[config.mk]
export PLATFORM = asap7
export DESIGN_NAME = multi_ff_bank
export DESIGN_NICKNAME = d
export VERILOG_FILES = /design/src/rtl/multi_ff_bank_pkg.sv /design/src/rtl/ff_cell.sv /design/src/rtl/multi_ff_bank.sv
export SDC_FILE = /design/constraint.sdc
export NUM_CORES = 1
export LEC_CHECK = 0
export BUFFER_PORTS_ARGS = -buffer_cell BUFx2_ASAP7_75t_R
export CAP_MARGIN = 5
export CORE_AREA = 1 1 11.1 10.3
export CORNER = TC
export CTS_BUF_LIST = BUFx8_ASAP7_75t_R
export DETAILED_ROUTE_END_ITERATION = 10
export DIE_AREA = 0 0 12.1 11.3
export PLACE_DENSITY = 0.64
export SLEW_MARGIN = 20
export SYNTH_ARGS = -nofsm -noshare
export SYNTH_HDL_FRONTEND = slang
export SYNTH_HIERARCHICAL = 1
export SYNTH_MINIMUM_KEEP_SIZE = 0
export SYNTH_SLANG_ARGS = --single-unit
[constraint.sdc]
# times in ps, capacitances in fF
create_clock -name clk -period 350 [get_ports clk]
set_input_delay 70 -clock clk [delete_from_list [all_inputs] [get_ports clk]]
set_output_delay 70 -clock clk [all_outputs]
set_load 0.5 [all_outputs]
[src/rtl/multi_ff_bank_pkg.sv]
// Shared constants for the multi-mode flip-flop bank: channel mode encodings.
package ff_bank_pkg;

    localparam int          MODE_W  = 2;
    localparam logic [1:0]  MODE_SR = 2'b00;
    localparam logic [1:0]  MODE_JK = 2'b01;
    localparam logic [1:0]  MODE_D  = 2'b10;
    localparam logic [1:0]  MODE_T  = 2'b11;

endpackage

[src/rtl/ff_cell.sv]
// One flip-flop channel: its own mode register, q/qb state and sticky illegal-input flag.
// q_next exposes the combinational next state so the bank can detect changes without extra flops.
module ff_cell
    import ff_bank_pkg::*;
#(
    parameter logic              RESET_Q    = 1'b0,
    parameter logic [MODE_W-1:0] RESET_MODE = MODE_SR
) (
    input  logic              clk,
    input  logic              reset,
    input  logic              cfg_we,
    input  logic [MODE_W-1:0] cfg_mode,
    input  logic              en,
    input  logic              a,
    input  logic              b,
    input  logic              illegal_clr,
    output logic              q,
    output logic              qb,
    output logic              illegal,
    output logic              q_next
);

    logic [MODE_W-1:0] mode_q, mode_d;
    logic              q_q, q_d;
    logic              qb_q, qb_d;
    logic              illegal_q, illegal_d;
    logic              illegal_set;

    always_comb begin
        mode_d      = cfg_we ? cfg_mode : mode_q;
        q_d         = q_q;
        illegal_set = 1'b0;
        if (en) begin
            // The mode in force this edge is the registered one; a new cfg_mode only acts next edge.
            case (mode_q)
                MODE_SR: begin
                    case ({a, b})
                        2'b01:   q_d = 1'b0;
                        2'b10:   q_d = 1'b1;
                        2'b11:   illegal_set = 1'b1;
                        default: q_d = q_q;
                    endcase
                end
                MODE_JK: begin
                    case ({a, b})
                        2'b01:   q_d = 1'b0;
                        2'b10:   q_d = 1'b1;
                        2'b11:   q_d = ~q_q;
                        default: q_d = q_q;
                    endcase
                end
                MODE_D:  q_d = a;
                default: q_d = a ? ~q_q : q_q;
            endcase
        end
        qb_d = ~q_d;
        // A fresh illegal event outranks a clear arriving on the same edge.
        if (illegal_set)      illegal_d = 1'b1;
        else if (illegal_clr) illegal_d = 1'b0;
        else                  illegal_d = illegal_q;
    end

    always_ff @(posedge clk or negedge reset) begin
        if (!reset) begin
            mode_q    <= RESET_MODE;
            q_q       <= RESET_Q;
            qb_q      <= ~RESET_Q;
            illegal_q <= 1'b0;
        end else begin
            mode_q    <= mode_d;
            q_q       <= q_d;
            qb_q      <= qb_d;
            illegal_q <= illegal_d;
        end
    end

    assign q       = q_q;
    assign qb      = qb_q;
    assign illegal = illegal_q;
    assign q_next  = q_d;

endmodule

[src/rtl/multi_ff_bank.sv]
// Bank of WIDTH run-time configurable SR/JK/D/T flip-flops with a sticky illegal flag per channel
// and a saturating count of edges on which any output bit changed.
module multi_ff_bank
    import ff_bank_pkg::*;
#(
    parameter int                WIDTH      = 8,
    parameter int                CNT_W      = 8,
    parameter logic [WIDTH-1:0]  RESET_Q    = {WIDTH{1'b0}},
    parameter logic [MODE_W-1:0] RESET_MODE = MODE_SR
) (
    input  logic                  clk,
    input  logic                  reset,
    input  logic                  cfg_we,
    input  logic [2*WIDTH-1:0]    cfg_mode,
    input  logic                  en,
    input  logic [WIDTH-1:0]      a,
    input  logic [WIDTH-1:0]      b,
    input  logic                  illegal_clr,
    input  logic                  cnt_clr,
    output logic [WIDTH-1:0]      q,
    output logic [WIDTH-1:0]      qb,
    output logic [WIDTH-1:0]      illegal,
    output logic                  any_illegal,
    output logic [CNT_W-1:0]      chg_cnt
);

    logic [WIDTH-1:0] q_next;
    logic             q_changed;
    logic [CNT_W-1:0] chg_cnt_q, chg_cnt_d;

    function automatic logic [CNT_W-1:0] sat_inc(input logic [CNT_W-1:0] v);
        if (v == {CNT_W{1'b1}}) return v;
        return v + 1'b1;
    endfunction

    for (genvar i = 0; i < WIDTH; i++) begin : g_cell
        ff_cell #(
            .RESET_Q    (RESET_Q[i]),
            .RESET_MODE (RESET_MODE)
        ) u_cell (
            .clk         (clk),
            .reset       (reset),
            .cfg_we      (cfg_we),
            .cfg_mode    (cfg_mode[MODE_W*i +: MODE_W]),
            .en          (en),
            .a           (a[i]),
            .b           (b[i]),
            .illegal_clr (illegal_clr),
            .q           (q[i]),
            .qb          (qb[i]),
            .illegal     (illegal[i]),
            .q_next      (q_next[i])
        );
    end

    assign q_changed = |(q_next ^ q);

    always_comb begin
        chg_cnt_d = chg_cnt_q;
        if (cnt_clr)        chg_cnt_d = '0;
        else if (q_changed) chg_cnt_d = sat_inc(chg_cnt_q);
    end

    always_ff @(posedge clk or negedge reset) begin
        if (!reset) chg_cnt_q <= '0;
        else        chg_cnt_q <= chg_cnt_d;
    end

    assign chg_cnt     = chg_cnt_q;
    assign any_illegal = |illegal;

endmodule
* Word level (Yosys, flattened, before mapping)
Cells that the tools add are included.
** Cells by class
- Add/subtract/negate cells :: 1
- Equality and inequality tests :: 42
- Mux-type cells :: 79
- Bitwise operators :: 17
- Reduce and logical (&&, ||, !) cells :: 20
** Operators with widths (count)
- $mux 1 :: 52
- $eq 2x2->1 const B :: 24
- $pmux 1 s3 :: 16
- $eq 2x1->1 const B :: 16
- $mux 8 :: 3
- $reduce_bool 2->1 :: 9
- $logic_not 2->1 :: 8
- $not 1->1 :: 16
- $pmux 1 s2 :: 8
- $reduce_or 8->1 :: 2
- $add 8x1->8 const B :: 1
- $eq 8x8->1 const B :: 1
- $xor 8x8->8 :: 1
- $ne 3x3->1 const B :: 1
- $reduce_and 2->1 :: 1
** Word-level totals
- Register bits :: 48
- Bits of input ports :: 38
- Output and inout port bits :: 33
- Logic and storage cells :: 192

* Depth between registers and ports, before layout
Gate-level depths: netlist of the first run.
- Depth in word-level cells :: 11
- Gate-level depth with buffers :: 8
- Depth with buffers taken out :: 8

* By module
Netlist of the first run, hierarchy kept.
** By module, submodules not included
- ff_cell :: instances 8, cells each 27, area an instance 3.864 sq um, sequential area each 1.895 sq um
- multi_ff_bank :: instances 1, cells each 60, area an instance 8.486 sq um, sequential area each 3.033 sq um

* Least setup slack after synthesis of the first run
Ideal clock, no wire load.
- Kind :: reg2reg
- Start point :: register g_cell[1].u_cell.q_q
- End point :: register chg_cnt_q[2], in the netlist chg_cnt[2]
- Library setup time :: 19.6 ps
- Data arrival time :: 301.2 ps
- Required time :: 330.4 ps
- Setup slack :: 29.2 ps
- Cell stages (with the launch flop) :: 9
- Path buffers :: 0
- Period minus slack after synthesis :: 320.8 ps
- Path through :: DFFASRHQNx1 AND2x2 AO22x2 AO221x2 XNOR2x2 AND4x1 AO21x1 XNOR2x2 NOR2x1
** Between the ends
- Word-level cells in the longest chain between the ends :: 8
- Elaborated cells between the ends (all ways) :: 10
- Those cells by class :: 5 x mux; 2 x bitwise; 3 x reduce/logical
** Ends and longest elaborated chain
- start: declaration :: line ff_cell.sv:24 : logic q_q, q_d;
- start signal: assignment :: line ff_cell.sv:71 : q_q <= q_d;
- $not 1->1 :: line ff_cell.sv:48, ff_cell.sv:53
- $pmux 1 s3 / $mux 1 (equally long branches) :: line ff_cell.sv:45, ff_cell.sv:53
- $pmux 1 s3 :: line ff_cell.sv:35 : case (mode_q)
- $mux 1 (*) :: line ff_cell.sv:33 : if (en) begin
- via q_next[1] :: line multi_ff_bank.sv:27 : logic [WIDTH-1:0] q_next;
- $xor 8x8->8 (*) :: line multi_ff_bank.sv:56 : assign q_changed = |(q_next ^ q);
- $reduce_or 8->1 (*) :: line multi_ff_bank.sv:56
- $reduce_bool 2->1 (no line) (*)
- $reduce_and 2->1 (no line) (*)
- end signal: assignment :: line multi_ff_bank.sv:66 : else chg_cnt_q <= chg_cnt_d;
- end: declaration :: line multi_ff_bank.sv:29 : logic [CNT_W-1:0] chg_cnt_q, chg_cnt_d;
The timed path passes the listed nets; every way through them passes the cells marked *.
A chain may end at the register's enable or synchronous reset.

* Final worst setup path of the first run
Ends and elaborated chain as after synthesis.

==> results of run 1 <==
[Yosys cell counts (all sizes together)]
cell / count / area [sq um]
AOI21: 8 / 0.933
AND4: 2 / 0.204
AOI221: 9 / 1.84
DFFASRHQN: 48 / 18.2
OR4: 4 / 0.437
OR2: 3 / 0.379
TIEHI: 9 / 0.394
AND3: 11 / 0.962
NAND2: 24 / 2.10
AND2: 9 / 0.846
INV: 57 / 2.61
OA211: 2 / 0.233
OR3: 11 / 0.962
AO221: 8 / 1.28
NOR2: 5 / 0.437
AND5: 8 / 0.933
OR5: 1 / 0.117
OA21: 17 / 1.74
OAI21: 6 / 0.700
AO21: 17 / 1.49
XNOR2: 9 / 1.44
AO22: 8 / 1.17
[layout make-up]
cell class	instances	area [sq um]	area share (%)
sequential	48	18.2	35.2
tie	48	2.10	4.06
tap	68	1.98	3.83
clock buffer	6	1.05	2.03
multi-input combinational	162	18.2	35.2
inverter	57	2.61	5.04
clock inverter	2	0.117	0.225
timing repair buffer	96	7.49	14.5
[final timing paths]
check	endpoint	slack, ps	depth (start not counted)
max	chg_cnt[2]	15	8
min	chg_cnt[2]	36	2
max reg2reg	chg_cnt[2]	15	8
min reg2reg	chg_cnt[6]	72	1
max in group asynchronous	chg_cnt[5]	223	2
min in group asynchronous	g_cell[4].u_cell/q	40	1
[report_power, final]
part           switching [mW]  leakage, nW  internal, mW
Sequential             0.0267         8.20         0.162
Clock                  0.0543         1.53        0.0598
Combinational          0.0803         25.7         0.114
Total                   0.161         35.4         0.336
[stage by stage]
stage	instance area, sq um	cells	setup TNS [ps]	total power [mW]
detailed placement	50.6	479	-83.5	0.388
global route	51.7	487	0	0.516
floorplan	41.1	315	0	0.310
CTS	51.7	487	0	0.501
finish	51.7	487	0	0.498
global placement	50.6	479	-81.6	0.387
[cells by family after synthesis]
logic type,after synthesis
and+or+nand+nor,78
AOI/OAI and AO/OA,75
buffers and inverters,57
DFF,48
xor gates and xnor gates,9
other,9
[routing by layer]
metal | share of wire (%) | global-route usage (%) | vias to the layer above
M7 | 0 | 0 | -
M2 | 40 | 15.4 | 1612
M3 | 45 | 13.6 | 133
M4 | 8.2 | 2.99 | 42
M1 | - | - | 1177
M6 | 0 | 0 | 0
M5 | 6.3 | 2.92 | 0
[flip-flops by register name (all words and copies together), names as in the netlist]
signal                 cells
g_cell.u_cell/qb           8
g_cell.u_cell/q            8
g_cell.u_cell/illegal      8
chg_cnt                    8
g_cell.u_cell/mode_q      16
[worst max-delay path, delay by kind of cell, from the launching register on]
kind,cells,cell delay [ps]
AO/OA/AOI/OAI,3,93
XOR/XNOR,2,69
flip-flops,1,75
AND/OR/NAND/NOR,3,78
==> flow_metrics.tcl, run 1 <==
set metrics [dict create \
    run_status "complete, no violations" \
    layout_setup_ws_ps 14.9 \
    post-cts-setup-buffers 0 \
    start_util_pct 42.7 \
    setup_violations 0 \
    cts_hold_buffers 0 \
    clkTransAtPathRegs_ps 18 \
    cts_root_buf "BUFx8" \
    powerDensity_mw_per_mm2 9610 \
    ys_ff_latch 48 \
    fin_util_pct 56.1 \
    grt_pass1_wl_um 1250 \
    drv_cap 0 \
    cts-resized-gates 0 \
    cp_slowest_cell "DFFASRHQNx1" \
    die_h_um 11.3 \
    final_cell_mix "70 x BUFx2, 49 x INVx1, 48 x DFFASRHQNx1, 48 x TIEHIx1" \
    crit_fanout 4 \
    globalplace.congestion 0.543 \
    rr_startpoint "g_cell[1].u_cell/q" \
    ant_nets 0 \
    synth-simple-area-share_pct 18.7 \
    syn-mean-instance-area_sq_um 0.143 \
    grt_max_degree 28 \
    hold-worst-slack_ps 36.4 \
    fin_crit_ps 335 \
    path_class "reg -> reg" \
    wl_m3_um 353 \
    crit_top_cell "XNOR2x2" \
    cts_buffers 5 \
    crit_path_start "g_cell[1].u_cell/q" \
    p_leak_nw 35.4 \
    dr.pass1.iters 2 \
    synth-compound-area-share_pct 23.8 \
    wl_per_cell_um 1.60 \
    fmax_mhz 2980 \
    ioPinCount 71 \
    synth_cell_type_count 27 \
    vias_per_cell 6.09 \
    final-hold-violation-count 0 \
    final_common_cell "BUFx2" \
    syn_area_sq_um 39.4 \
    num-fill-cells 519 \
    yosysWarnings 40 \
    finalNetCount 456 \
    route.detailed.drc 0 \
    vdd_drop_max_uv 2960 \
    hp-class "in -> reg" \
    wirelength_um 777 \
    diodes 0 \
    die_w_um 12.1 \
    die_area_sq_um 137 \
    crit_arrival_ps 366 \
    synthAdderAreaFrac_pct 0 \
    core_area_sq_um 92.2 \
    cts_htree_levels 2 \
    slew_viol_final 0 \
    place_ws_ps -18.6 \
    slew_headroom_pct 58.3 \
    syn2layout_area_growth_pct 31.3 \
    grt_overflow_total 0 \
    dp_hpwl_um 625 \
    drive_gt1_share_pct 40.6 \
    finalCritPeriodShare_pct 95.7 \
    rsz0062_at_grt "false" \
    worst_pin_slew_ps 133 \
    portBuffers 70 \
    clock-skew-final_ps 2.82 \
    cp-start-kind "flop" \
    cts_sinks 48 \
    hold_start "cnt_clr" \
    synth_xor_area_share_pct 3.66 \
    route.m4.wl_um 64 \
    cts_buffer_depth 2 \
    wirelength_m2_um 310 \
    cp_cell_sequence "AND2x2 -> AO22x2 -> AO221x2 -> XNOR2x2 -> AND4x1 -> AO21x1 -> XNOR2x2 -> NOR2x1" \
    synthCells 276 \
    grtUsageTotal_pct 7.08 \
    synth-seq-area-share_pct 46.2 \
    grt_pass1_vias 2847 \
    cp.required_ps 381 \
    end_kind "flop" \
    cts_tree "done" \
    drt-initial-drc-count 64 \
    max_stage_delay_ps 75 \
    synth_comb_area_leader "compound AO/OA/AOI/OAI gates" \
    vias 2964 \
    clk_latency_ps 49 \
    num_rows 34 \
]
No activity file was read; power rests on OpenSTA's default activity.
==> inputs of run 2 (changes only) <==
--- a/config.mk
+++ b/config.mk
@@ -7,11 +7,11 @@
 export LEC_CHECK = 0
 export BUFFER_PORTS_ARGS = -buffer_cell BUFx2_ASAP7_75t_R
 export CAP_MARGIN = 5
-export CORE_AREA = 1 1 11.1 10.3
+export CORE_AREA = 1 1 10.6 10.8
 export CORNER = TC
 export CTS_BUF_LIST = BUFx8_ASAP7_75t_R
 export DETAILED_ROUTE_END_ITERATION = 10
-export DIE_AREA = 0 0 12.1 11.3
+export DIE_AREA = 0 0 11.6 11.8
 export PLACE_DENSITY = 0.64
 export SLEW_MARGIN = 20
 export SYNTH_ARGS = -nofsm -noshare
==> constraint.sdc (replaced) <==
# times in ps, capacitances in fF
create_clock -name clk -period 350 [get_ports clk]
set_input_delay 17.5 -clock clk [delete_from_list [all_inputs] [get_ports clk]]
set_output_delay 17.5 -clock clk [all_outputs]
set_load 0.5 [all_outputs]
==> run 2 against run 1 <==
  * Clock skew decreased by 0.32 ps
  * Utilization up 0.39 points
  * Maximum frequency increased by 0.41%
  * Wire length down 0.51%
  * Register-to-register slack barely moved
  * Count of clock-buffer cells in the layout stayed put
  * Cell count up 3.5%
  * Die area increased by 0.11%
  * Total power fell by 2.2%
  * First-iteration DRC count decreased by 39%
  * Worst hold slack worse by 35 ps
  * Clock power hardly changed
  * Largest cell class unchanged
  * Largest power group is now sequential cells
==> flow_metrics.tcl, run 2 (synthesis results as in run 1) <==
set metrics [dict create \
    grt_overflow_total 0 \
    rr_startpoint "g_cell[4].u_cell/q" \
    ant_nets 0 \
    fin_crit_ps 334 \
    cp_cell_sequence "AND2x2 -> AO22x2 -> AO221x2 -> XNOR2x2 -> AND4x1 -> AO21x1 -> XNOR2x2 -> NOR2x1" \
    layout_setup_ws_ps 16.3 \
    num_rows 36 \
    clk_latency_ps 49 \
    multi_input_area_sq_um 18.2 \
    die_area_sq_um 137 \
    ioPinCount 71 \
    p_leak_nw 35.2 \
    die_h_um 11.8 \
    syn2layout_area_growth_pct 33.3 \
    clock-skew-final_ps 2.50 \
    reg2reg_slack_ps 16 \
    route.detailed.drc 0 \
    slew_viol_final 0 \
    dr.pass1.iters 3 \
    place_ws_ps 18.5 \
    vdd_drop_max_uv 3270 \
    crit_arrival_ps 365 \
    wirelength_um 773 \
    vias_per_cell 6.00 \
    setup_violations 0 \
    cp.required_ps 382 \
    grtUsageTotal_pct 7.26 \
    dpl_cell_area_sq_um 48.9 \
    final_common_cell "BUFx2" \
    cts_root_buf "BUFx8" \
    cts-resized-gates 0 \
    drv_cap 0 \
    cp-start-kind "flop" \
    drive_gt1_share_pct 42.4 \
    finalNetCount 469 \
    grt_pass1_wl_um 1290 \
    path_class "reg -> reg" \
    largest_reg_flops 16 \
    fmax_mhz 3000 \
    cts_hold_buffers 34 \
    hp-class "in -> reg" \
    worst_hold_path.endpoint "g_cell[2].u_cell/qb" \
    dp.cells 462 \
    final-hold-violation-count 0 \
    max_stage_delay_ps 75 \
    diodes 0 \
    crit_path_start "g_cell[4].u_cell/q" \
    rsz0062_at_grt "false" \
    grt_pass1_vias 2896 \
    end_kind "flop" \
    cts_buffers 5 \
    crit_fanout 4 \
    cts_tree "done" \
    post-cts-setup-buffers 0 \
    seqCellArea_sq_um 18.2 \
    clkTransAtPathRegs_ps 17 \
    portBuffers 70 \
    num-fill-cells 529 \
    die_w_um 11.6 \
    cts_sinks 48 \
    tns_ps 0 \
    r2r_cells 8 \
    fin_area_sq_um 52.5 \
    stdcell_count 504 \
    hold-worst-slack_ps 1.59 \
    grt_max_degree 33 \
    whs_path_depth 3 \
    start_util_pct 42.4 \
    regMostFlops "g_cell.u_cell/mode_q" \
    drt-initial-drc-count 39 \
    slew_headroom_pct 49.9 \
    worst_pin_slew_ps 160 \
    final_cell_mix "104 x BUFx2, 49 x INVx1, 48 x DFFASRHQNx1, 48 x TIEHIx1, 24 x NAND2x1" \
    dp_hpwl_um 604 \
    cts_htree_levels 2 \
    r2r_end "chg_cnt[2]" \
    core_area_sq_um 92.9 \
    hold_start "b[2]" \
    crit_top_cell "XNOR2x2" \
    wl_per_cell_um 1.53 \
    vias 3022 \
    finalCritPeriodShare_pct 95.4 \
    cts_buffer_depth 2 \
    run_status "complete, no violations" \
    globalplace.congestion 0.537 \
    powerDensity_mw_per_mm2 9260 \
    cp_slowest_cell "DFFASRHQNx1" \
]
run 2: worst max path at each step:
stage	endpoint	slack [ps]	cells past startpoint
2_1_floorplan	chg_cnt[2]	29	8
3_3_place_gp	chg_cnt[2]	22	8
3_5_place_dp	chg_cnt[2]	18	8
4_1_cts	chg_cnt[2]	16	8
5_1_grt	chg_cnt[2]	8	8
6_report	chg_cnt[2]	16	8
run 2: final cells by class:
type                       instances  area share, %
sequential                        48           34.7
tap                               72           4.00
tie                               48           4.00
timing repair buffer             109           15.5
inverter                          57           4.97
clock buffer                       6           2.00
multi-input combinational        162           34.7
clock inverter                     2          0.222
run 2: per-stage QoR:
stage	util, %	power, mW
finish	56.5	0.486
global route	56.5	0.507
CTS	56.5	0.490
detailed placement	52.6	0.364
global placement	52.6	0.363
floorplan	-	0.310
run 2: report_power, final:
part	internal, mW	leakage, nW	total (mW)	switching [mW]
Clock	0.0598	1.53	0.114	0.0542
Combinational	0.105	25.4	0.183	0.0785
Sequential	0.162	8.20	0.189	0.0266
Total	0.327	35.2	0.486	0.159
run 2: worst max-delay path, delay by kind of cell (launching register included):
family | cells | cell delay, ps
compound gates | 3 | 94
simple gates | 3 | 77
flops | 1 | 75
xor+xnor | 2 | 69
run 2: per-layer routing:
layer / share of wire, % / wire (um) / global-route usage, %
M4: 8.4 / 65 / 2.41
M7: 0 / 0 / 0
M6: 0 / 0 / 0
M2: 37 / 288 / 15.9
M5: 4.4 / 34 / 2.27
M3: 50 / 384 / 15.0
